## src/rtl/if_fetch_stage.sv

```systemverilog
// Instruction-fetch stage: owns the PC, issues instruction-memory reads and
// loads the IF/ID pipeline register. A one-entry skid buffer keeps a word that
// is acked while ID is stalled. A redirect (jump or taken branch) flushes the
// fetch and overrides both stall and ack.
module if_fetch_stage #(
  parameter logic [31:0] RESET_PC  = 32'h0000_3000,
  parameter logic [31:0] NOP_INSTR = 32'h0000_0000,
  parameter int unsigned CNT_W     = 16
) (
  input  logic             clk,
  input  logic             rst,
  input  logic [31:0]      PC_Result,
  input  logic             Redirect,
  input  logic             Stall,
  output logic             IMem_Req,
  output logic [31:0]      IMem_Addr,
  input  logic             IMem_Ack,
  input  logic [31:0]      IMem_Rdata,
  output logic [31:0]      PC,
  output logic [31:0]      NPC,
  output logic [31:0]      IF_ID_PC,
  output logic [31:0]      IF_ID_NPC,
  output logic [31:0]      IF_ID_Instr,
  output logic             IF_ID_Valid,
  output logic             Fetch_Busy,
  output logic [CNT_W-1:0] Bubble_Count
);

  // S_REQ: requesting from memory. S_HOLD: skid buffer full, request paused.
  typedef enum logic [0:0] {
    S_REQ  = 1'b0,
    S_HOLD = 1'b1
  } state_e;

  state_e      state_q, state_d;
  logic [31:0] pc_q, pc_d;
  logic [31:0] if_id_pc_q, if_id_pc_d;
  logic [31:0] if_id_instr_q, if_id_instr_d;
  logic        if_id_valid_q, if_id_valid_d;
  logic [31:0] skid_pc_q, skid_pc_d;
  logic [31:0] skid_instr_q, skid_instr_d;
  logic [CNT_W-1:0] bubble_cnt_q, bubble_cnt_d;

  logic        req;
  logic        ack_seen;

  // Request is forced low while reset is held so nothing is fetched before
  // the first cycle after reset release.
  always_comb begin
    req      = (state_q == S_REQ) && !rst;
    // Ack is only meaningful while a request is outstanding.
    ack_seen = req && IMem_Ack;
  end

  // Next-state: PC, IF/ID register, skid buffer, FSM and bubble counter.
  always_comb begin
    state_d       = state_q;
    pc_d          = pc_q;
    if_id_pc_d    = if_id_pc_q;
    if_id_instr_d = if_id_instr_q;
    if_id_valid_d = if_id_valid_q;
    skid_pc_d     = skid_pc_q;
    skid_instr_d  = skid_instr_q;
    bubble_cnt_d  = bubble_cnt_q;

    if (Redirect) begin
      // Flush: any returned word is dropped and the skid buffer is emptied.
      // A flush is not counted as a fetch bubble.
      pc_d          = PC_Result;
      if_id_instr_d = NOP_INSTR;
      if_id_valid_d = 1'b0;
      skid_pc_d     = '0;
      skid_instr_d  = NOP_INSTR;
      state_d       = S_REQ;
    end else begin
      unique case (state_q)
        S_REQ: begin
          if (ack_seen) begin
            pc_d = PC_Result;
            if (!Stall) begin
              if_id_pc_d    = pc_q;
              if_id_instr_d = IMem_Rdata;
              if_id_valid_d = 1'b1;
            end else begin
              // ID is busy: park the word until the stall clears.
              skid_pc_d    = pc_q;
              skid_instr_d = IMem_Rdata;
              state_d      = S_HOLD;
            end
          end else if (!Stall) begin
            // Memory did not answer: push a bubble, keep PC for a retry.
            if_id_instr_d = NOP_INSTR;
            if_id_valid_d = 1'b0;
            if (bubble_cnt_q != {CNT_W{1'b1}}) begin
              bubble_cnt_d = bubble_cnt_q + 1'b1;
            end
          end
        end
        S_HOLD: begin
          if (!Stall) begin
            if_id_pc_d    = skid_pc_q;
            if_id_instr_d = skid_instr_q;
            if_id_valid_d = 1'b1;
            skid_pc_d     = '0;
            skid_instr_d  = NOP_INSTR;
            state_d       = S_REQ;
          end
        end
        default: state_d = S_REQ;
      endcase
    end
  end

  // State registers with asynchronous reset.
  always_ff @(posedge clk or posedge rst) begin
    if (rst) begin
      state_q       <= S_REQ;
      pc_q          <= RESET_PC;
      if_id_pc_q    <= '0;
      if_id_instr_q <= NOP_INSTR;
      if_id_valid_q <= 1'b0;
      skid_pc_q     <= '0;
      skid_instr_q  <= NOP_INSTR;
      bubble_cnt_q  <= '0;
    end else begin
      state_q       <= state_d;
      pc_q          <= pc_d;
      if_id_pc_q    <= if_id_pc_d;
      if_id_instr_q <= if_id_instr_d;
      if_id_valid_q <= if_id_valid_d;
      skid_pc_q     <= skid_pc_d;
      skid_instr_q  <= skid_instr_d;
      bubble_cnt_q  <= bubble_cnt_d;
    end
  end

  // Output drive; the +4 adders wrap modulo 2^32.
  always_comb begin
    IMem_Req     = req;
    IMem_Addr    = pc_q;
    PC           = pc_q;
    NPC          = pc_q + 32'd4;
    IF_ID_PC     = if_id_pc_q;
    IF_ID_NPC    = if_id_pc_q + 32'd4;
    IF_ID_Instr  = if_id_instr_q;
    IF_ID_Valid  = if_id_valid_q;
    Fetch_Busy   = req && !IMem_Ack;
    Bubble_Count = bubble_cnt_q;
  end

endmodule

```

## config.mk

```make
export PLATFORM = ihp-sg13g2
export DESIGN_NAME = if_fetch_stage
export DESIGN_NICKNAME = d
export VERILOG_FILES = /design/src/rtl/if_fetch_stage.sv
export SDC_FILE = /design/constraint.sdc
export NUM_CORES = 1
export LEC_CHECK = 0
export BUFFER_PORTS_ARGS = -buffer_cell sg13g2_buf_2
export CELL_PAD_IN_SITES_DETAIL_PLACEMENT = 0
export CELL_PAD_IN_SITES_GLOBAL_PLACEMENT = 1
export CORE_UTILIZATION = 45
export DETAILED_ROUTE_END_ITERATION = 12
export PLACE_DENSITY_LB_ADDON = 0.05
export SYNTH_ARGS = -nofsm -noshare
export SYNTH_HDL_FRONTEND = slang
export SYNTH_SLANG_ARGS = --single-unit
```

## constraint.sdc

```tcl
create_clock -name clk -period 7.5 [get_ports clk]
set_clock_uncertainty 0.2 [all_clocks]
set_input_delay 0.375 -clock clk [delete_from_list [all_inputs] [get_ports clk]]
set_output_delay 0.375 -clock clk [all_outputs]
set_load 0.05 [all_outputs]
```

==> results.cfg, run 1 <==
[worst_setup_path]
rrSetupSlack_ps = 5350
critPathLaunch = IMem_Addr[4]
cp-end-kind = primary output
cp_slowest_stage_delay_ps = 490
path_max_fanout = 8
critPathSlowestCell = nand4_1
r2r_cells = 9
timing.rr.end = IF_ID_PC[25]
cp_common_cell = nand4_1
critPathLaunchType = register
r2r_start = state_q
crit_type = reg -> out
crit_chain = and4_1 > nand4_1 > nor4_2 > nand4_1 > xnor2_1 > buf_2
worstPathRequired_ps = 6920
cp.arrival_ps = 2360

[sta]
finalCriticalPeriod_ps = 2930
setup_viol = 0
drv_fanout = 1
worst_pin_slew_ps = 596
finalSetupTns_ps = 0
drv_slew = 0
rsz0062_at_grt = no
max_freq_mhz = 341
hold_violations = 0
fin_crit_sh = 0.391
max-slew-margin-rel = 0.762

[finish]
num-fill-cells = 1910
area_growth_pct = 29.6
layout.nets = 1419
final_cell_area_mm2 = 0.0212
antenna_cells = 0
drive_gt1_frac = 0.244

[clock_tree]
post-cts-setup-buffers = 0
clock-root-buffer = buf_8
cts-resized-gates = 0
cts.reportedPaths.clkPinSlew_ps = 30
cts_tree = built
clk_latency_ps = 370
cts_buffers = 49
h-tree-depth = 5
clockBufferDepth = 3
cts_sinks = 178

[die]
taps = 0
die_w_um = 226
coreArea_mm2 = 0.0360
placementRows = 50
start_util = 0.455
die_h_um = 226
dieArea_mm2 = 0.0510
ios = 280

[global_route]
use_metal3 = 0.155
grt_max_degree = 17
gr-total-overflow = 0
grt_pass1_wl_um = 56600
grt.metal2_usage = 0.234
track_usage = 0.0955
grt_pass1_vias = 8105
metal4_usage = 0.000772
antenna_found_initial = 0
grt-busiest-layer = Metal2

[pwr]
swShare = 0.269
ir_drop_uv = 4560
p_clk_frac = 0.304
power.switching_uw = 832
power_mw = 3.10
p_seq_frac = 0.486
combPwrFrac = 0.209
p_leak_nw = 1080
power_density_mw_per_mm2 = 146
internal-power_mw = 2.27

[worst_hold_path]
hold_end = IF_ID_Valid
min_delay_path_depth = 3
hp-start = Stall
hold_class = in -> reg

[detailed_routing]
via_count = 7659
wl_per_cell_um = 27.4
drt-total-wl_um = 37300
ant_nets = 0
first_iter_violations = 327
drc = 0
drt-pass1-iter-count = 4
via_per_inst = 5.62

[run_status]
failed_checks = max-fanout violations
status = complete, but fails checks

[place]
place_hpwl_um = 29600
port_buffers = 279
place.gp.congestion = 0.539
placed_area_mm2 = 0.0186

[logic_synthesis]
synth_commonest_cells = dfrbpq_1, nand2_1, buf_1
synth.yosys.seq_area_share = 0.532
netlist_instances = 967
synth_area_per_cell_um2 = 16.9
yosysTopAreaCellShare = 0.532
synthTopCellsByArea = dfrbpq_1, nand2_1, buf_1
synth_simple_gate_area_share = 0.192
ys_warn_count = 1
synth_comb_area_leader = simple AND/OR/NAND/NOR gates
yosysMostFrequentCell = dfrbpq_1
ys_types = 29
synth_ff_type = dfrbpq_1
yosys.area.top_type = dfrbpq_1
ys_ff_latch = 178
syn_area_mm2 = 0.0164
synthMuxAreaShare = 0.0389
synth_compound_area_frac = 0.104
synth_xor_area_frac = 0.0585
synth_nets = 1036

[job]
max_cap_viol_count = 0
==> worst max-delay path, delay by kind of cell, from the launching register on <==
| family | cells | cell delay [ps] |
|---|---|---|
| AND/OR/NAND/NOR | 4 | 1390 |
| XOR/XNOR | 1 | 140 |
| flip-flops | 1 | 260 |
| buffers and inverters | 1 | 180 |
==> how the worst max path moves through the flow <==
stage,cells past startpoint,to,slack (ps)
after global routing,6,NPC[31],4290
after floorplan,7,IF_ID_PC[25],3200
final,6,NPC[31],4570
after detailed placement,6,NPC[31],4890
after CTS,6,NPC[31],4470
after global placement,6,NPC[31],4910
==> power groups by stage <==
stage | clock network, mW | registers, mW | logic [mW]
6_report | 0.943 | 1.51 | 0.648
5_1_grt | 0.996 | 1.52 | 0.686
4_1_cts | 0.953 | 1.51 | 0.655
3_5_place_dp | 0 | 1.52 | 0.632
3_3_place_gp | 0 | 1.52 | 0.630
2_1_floorplan | 0 | 1.64 | 0.337
==> registers in the layout, summed over array words and instances (netlist names) <==
signal and count:
Bubble_Count 16, IF_ID_Instr 32, IF_ID_PC 32, IF_ID_Valid 1, IMem_Addr 32, skid_instr_q 32, skid_pc_q 32, state_q 1
==> per-stage QoR <==
step / util / hold WS [ps] / std cells / setup slack [ps]
detailed placement: 0.517 / 76.5 / 1235 / 4890
global placement: 0.517 / 72.2 / 1235 / 4910
global route: 0.589 / 14.1 / 1362 / 4290
CTS: 0.589 / 2.25 / 1361 / 4470
finish: 0.589 / 42.1 / 1362 / 4570
floorplan: - / 62.5 / 967 / 3200
==> layer usage <==
layer | vias to the layer above | wire (um)
Metal3 | 81 | 16900
Metal5 | - | 0
Metal1 | 4151 | -
Metal2 | 3427 | 19900
Metal4 | 0 | 487
==> timing repair <==
| item | 4_1_cts | 5_1_grt |
|---|---|---|
| hold endpoints to repair | 63 | 1 |
| hold buffers | 63 | 1 |
| setup endpoints to repair | 0 | 0 |
==> cell type report <==
| cell class | instances | area [um2] | share of cell area |
|---|---|---|---|
| clock buffer | 49 | 1500 | 0.0709 |
| multi-input combinational | 649 | 6440 | 0.304 |
| inverter | 15 | 81.6 | 0.00385 |
| clock inverter | 14 | 76.2 | 0.00359 |
| timing repair buffer | 457 | 4400 | 0.207 |
| sequential | 178 | 8720 | 0.411 |
==> cell families after synthesis <==
family,count (synthesis)
buf+inv,140
mux,35
xor+xnor,66
compound gates,168
flops,178
simple gates,380
==> cells in the final DEF (no fill, tap or decap) <==
cell type and count:
buf_2 279, dfrbpq_1 178, nand2_1 153, buf_1 114, nor2_1 86, a21oi_1 67, o21ai_1 66, dlygate4sd3_1 64
xnor2_1 47, nor3_1 46, mux2_1 34, buf_8 33, a221oi_1 32, inv_1 29, nor2b_1 29, nand3_1 19
xor2_1 19, buf_16 16, nand4_1 11, and2_1 8, and4_1 7, nor4_1 6, or2_1 5, and3_1 4
a21o_1 3, or3_1 2, nor4_2 2, mux2_2 1, nor3_2 1, or2_2 1
No activity file was read; power rests on OpenSTA's default activity.
==> run 2, diff against run 1 <==
ABC_AREA = 1   (was default)
CORE_UTILIZATION = 41   (was 45)
clock period = 2.7 ns   (was 7.5 ns; I/O delays follow)
==> run 2 against run 1 <==
Compared with the run above: the flow finishes with violations (max-fanout violations, negative setup slack); non-clock buffer count rose by 91; sequential power rose to 2.8 times the previous value; combinational power rose to 3.2 times the previous value; critical endpoint is now IF_ID_NPC[3]; synthesized cell count rose by 3.7%; total power rose to 2.9 times the previous value; setup slack got worse by 4900 ps; final cell count rose by 12%; clock power rose to 2.8 times the previous value; register-to-register slack got worse by 5100 ps; critical path depth rose by 23.
==> results.cfg, run 2 <==
[detailed_routing]
drt-total-wl_um = 41000
via_count = 8282
first_iter_violations = 375
wl_per_cell_um = 26.9
ant_nets = 0
drt-pass1-iter-count = 4
via_per_inst = 5.44
drc = 0

[logic_synthesis]
synth_area_per_cell_um2 = 15.7
synth_ff_type = dfrbpq_1
yosysTopAreaCellShare = 0.554
synthTopCellsByArea = dfrbpq_1, o21ai_1, nand2_1
ys_ff_latch = 178
netlist_instances = 1003
synth_nets = 1072
synth.yosys.seq_area_share = 0.554
yosys.area.top_type = dfrbpq_1
yosysMostFrequentCell = dfrbpq_1
synth_commonest_cells = dfrbpq_1, o21ai_1, inv_1
ys_types = 21
syn_area_mm2 = 0.0157
ys_warn_count = 1

[die]
ios = 280
die_h_um = 231
dieArea_mm2 = 0.0533
taps = 0
die_w_um = 231
placementRows = 51
coreArea_mm2 = 0.0377
start_util = 0.418

[worst_setup_path]
path_buf_inv = 28
rrSetupSlack_ps = 250
worstPathRequired_ps = 2370
path_max_fanout = 4
crit_family = buffers and inverters
cp-end-kind = primary output
crit_type = reg -> out
cp_slowest_stage_delay_ps = 180
cp_common_cell = buf_1
critPathSlowestCell = dfrbpq_1
cp.arrival_ps = 2720
critPathLaunchType = register

[global_route]
antenna_found_initial = 0
track_usage = 0.101
grt_max_degree = 17
gr-total-overflow = 0
grt_pass1_vias = 9088
grt_pass1_wl_um = 63200

[pwr]
internal-power_mw = 6.49
power.switching_mw = 2.45
ir_drop_uv = 10300
p_leak_nw = 1120
p_clk_frac = 0.296
power_density_mw_per_mm2 = 400
power_mw = 8.94
swShare = 0.274
p_seq_frac = 0.470
combPwrFrac = 0.234

[place]
dp.cells = 1318
preCtsSetupSlack_ps = 33.4
place_hpwl_um = 31100
placed_area_mm2 = 0.0186
place.gp.congestion = 0.567
port_buffers = 279

[clock_tree]
clock-root-buffer = buf_8
cts_buffers = 49
cts_sinks = 178
clk_latency_ps = 370
h-tree-depth = 5
cts_tree = built
clockBufferDepth = 3
cts.reportedPaths.clkPinSlew_ps = 30

[finish]
area_growth_pct = 41.8
antenna_cells = 0
final_cell_area_mm2 = 0.0223
layout.nets = 1580
layout_commonest_cell = buf_2
layout_common_cells = buf_2, dfrbpq_1, buf_1
drive_gt1_frac = 0.253
final_cells = 1523

[sta]
holdWs_ps = 32.6
drv_fanout = 1
max-slew-margin-rel = 0.746
setup_viol = 18
drv_slew = 0
finalCriticalPeriod_ps = 3060
worst_pin_slew_ps = 638
hold_violations = 0
max_freq_mhz = 327
fin_crit_sh = 1.13
rsz0062_at_grt = yes
setup_ws_ps = -358

[worst_hold_path]
hold_class = in -> reg

[job]
max_cap_viol_count = 0

[run_status]
failed_checks = max-fanout violations, negative setup slack
status = complete, but fails checks
[run 2: kinds of logic after synthesis]
group,Yosys count,synth area share
and+or+nand+nor,297,0.159
AOI/OAI and AO/OA,241,0.143
buffers and inverters,230,0.0901
DFF,178,0.554
xor gates and xnor gates,50,0.0461
muxes,7,0.00807
[run 2: worst reg2reg max path, delay by kind of cell (launching register included)]
kind                   cells  stage delay, ps
buffers and inverters     27            1900
flip-flops                 1             180
multiplexers               1              80
[run 2: per-stage QoR]
stage                      util  setup TNS, ps
after detailed placement  0.493              0
after CTS                 0.588          -4270
after global routing      0.593          -8740
after floorplan               -          -2100
after global placement    0.493              0
final                     0.593          -3200
[run 2: final cells by class]
cell class	instances	area (um2)
fill	2039	15300
sequential	178	8730
multi-input combinational	595	5650
timing repair buffer	548	5600
clock buffer	49	1500
inverter	139	762
clock inverter	14	76.2
[run 2: path summary, 6_finish.rpt]
check / from / end / cells past startpoint
max: IF_ID_PC[3] / IF_ID_NPC[3] / 29
min: IMem_Ack / IF_ID_Instr[30] / 5
max reg2reg: IF_ID_PC[3] / IF_ID_PC[3] / 28
min reg2reg: IF_ID_Instr[26] / IF_ID_Instr[26] / 2
max in group asynchronous: rst / IMem_Addr[14] / 6
min in group asynchronous: rst / skid_instr_q[23] / 4
[run 2: per-layer routing]
metal	vias up	wire length (um)	GRT usage
Metal5	-	0	0
Metal4	0	1050	0.00317
Metal3	118	19000	0.168
Metal2	3735	20900	0.240
Metal1	4429	-	-
[run 2: power by group through the flow]
stage	logic (mW)	registers [mW]	clock network (mW)
after detailed placement	1.84	4.23	0
final	2.09	4.20	2.64
after global routing	2.23	4.24	2.80
after global placement	1.84	4.23	0
after CTS	2.00	4.21	2.67
after floorplan	0.891	4.57	0
[run 2: repair_timing]
action                                  CTS  global route
setup buffers                            77            60
gates resized for setup                  57            30
hold buffers                             69             0
endpoints found under the hold margin   111             0
endpoints found under the setup margin   16            31
pin swaps                                28            30
==> run 3, diff against run 2 <==
CELL_PAD_IN_SITES_DETAIL_PLACEMENT = default   (was 0)
CELL_PAD_IN_SITES_GLOBAL_PLACEMENT = default   (was 1)
CORE_UTILIZATION = 53   (was 41)
==> run 3 against run 2 <==
Compared with the run above: the run still ends with max-fanout violations, negative setup slack unresolved; critical path depth is 14 lower; via count is 2.7% higher; flip-flop and latch count unchanged; setup slack improved by 120 ps; die area down 19%; sequential share of layout area increased by 0.14 points; final area fell by 0.34%; count of clock-buffer cells in the layout did not move; core utilization up 17 points; critical path type unchanged.
==> results.cfg, run 3 (synthesis results as in run 2) <==
[place]
place_hpwl_um = 29000
port_buffers = 279
place.gp.congestion = 0.559
dp.cells = 1324
preCtsSetupSlack_ps = 32.9

[finish]
regArea_mm2 = 0.00873
layout_commonest_cell = buf_2
final_cells = 1509
num-fill-cells = 1221
antenna_cells = 0
drive_gt1_frac = 0.256
layout.nets = 1566
finish.utilization = 0.761
multi_input_area_mm2 = 0.00564
layout_common_cells = buf_2, dfrbpq_1, o21ai_1
area_growth_pct = 41.3

[die]
die_h_um = 207
coreArea_mm2 = 0.0292
taps = 0
start_util = 0.538
die_w_um = 207
dieArea_mm2 = 0.0430
ios = 280
placementRows = 45

[job]
max_cap_viol_count = 0

[worst_setup_path]
r2r_cells = 11
worstPathRequired_ps = 2370
timing.rr.end = skid_instr_q[15]
cp_slowest_stage_delay_ps = 190
path_buf_inv = 4
crit_cells = 15
r2r_start = state_q
endpoint = IF_ID_NPC[28]
critPathLaunch = IF_ID_PC[2]
critPathLaunchType = register
rrSetupSlack_ps = 210
cp-end-kind = primary output
crit_type = reg -> out
path_max_fanout = 3
cp.arrival_ps = 2600
crit_family = simple AND/OR/NAND/NOR gates
critPathSlowestCell = nand4_1
crit_chain = nand3_1 > nor3_2 > nand4_1 > nor3_2 > nand4_1 > nor3_2 > buf_2 > nand4_1 > nor3_2 > nand4_1 > buf_2 > nor3_2 > buf_2 > xnor2_1 > buf_8
cp_common_cell = nor3_2

[detailed_routing]
first_iter_violations = 462
via_count = 8505
ant_nets = 0
via_per_inst = 5.64
drt-pass1-iter-count = 5
drc = 0
drt-total-wl_um = 39000
wl_per_cell_um = 25.9

[pwr]
p_leak_nw = 629
ir_drop_uv = 4410
power_density_mw_per_mm2 = 398

[sta]
finalSetupTns_ps = -1730
setup_ws_ps = -236
drv_slew = 0
drv_fanout = 1
rsz0062_at_grt = yes
max_freq_mhz = 341
hold_violations = 0
max-slew-margin-rel = 0.835
finalCriticalPeriod_ps = 2940
setup_viol = 12
worst_pin_slew_ps = 413
fin_crit_sh = 1.09

[clock_tree]
h-tree-depth = 5
clock-root-buffer = buf_8
cts.reportedPaths.clkPinSlew_ps = 30
cts_tree = built
cts_buffers = 49
cts_sinks = 178
clockBufferDepth = 3
clk_latency_ps = 370

[global_route]
track_usage = 0.119
grt_max_degree = 17
antenna_found_initial = 0
grt_pass1_vias = 8744
grt_pass1_wl_um = 59500
gr-total-overflow = 0

[run_status]
failed_checks = max-fanout violations, negative setup slack
status = complete, but fails checks

[worst_hold_path]
hold_class = in -> reg
[run 3: worst min-delay path, stage by stage]
cell	delay, ps
dlygate4sd3_1	350
buf_2	70
o21ai_1	50
[run 3: worst min path at each step]
stage | startpoint | to | cells after the start
after floorplan | Stall | IF_ID_Valid | 1
after global placement | IF_ID_Instr[26] | IF_ID_Instr[26] | 2
after detailed placement | PC_Result[12] | IMem_Addr[12] | 2
after CTS | PC_Result[12] | IMem_Addr[12] | 3
after global routing | PC_Result[12] | IMem_Addr[12] | 3
final | PC_Result[12] | IMem_Addr[12] | 3
[run 3: routing by layer]
| metal | track usage | vias up | wire length (um) |
|---|---|---|---|
| Metal4 | 0.00621 | 0 | 1610 |
| Metal3 | 0.181 | 223 | 16700 |
| Metal5 | 0 | - | 0 |
| Metal2 | 0.303 | 3883 | 20800 |
| Metal1 | - | 4399 | - |
[run 3: layout make-up]
class	instances	share of cell area
clock buffer	49	0.0676
clock inverter	14	0.00343
inverter	139	0.0343
multi-input combinational	595	0.254
sequential	178	0.392
timing repair buffer	534	0.249
[run 3: timing repair]
action,in CTS,in global routing
setup buffers,46,17
pin swaps,24,27
hold endpoints to repair,107,0
endpoints found under the setup margin,16,22
resized for setup,41,23
hold buffers,81,0
[run 3: metrics by stage]
step | total power [mW] | hold WS [ps] | instance area (um2)
finish | 8.85 | 76.2 | 22200
global route | 9.13 | 55.8 | 22200
CTS | 8.83 | 48.0 | 22100
detailed placement | 6.07 | 79.0 | 18600
global placement | 6.05 | 77.3 | 18600
floorplan | 5.46 | 14.5 | 15800
[run 3: power by group]
part	internal, mW	switching [mW]
combinational	0.654	1.36
sequential	4.01	0.205
clock	1.77	0.843
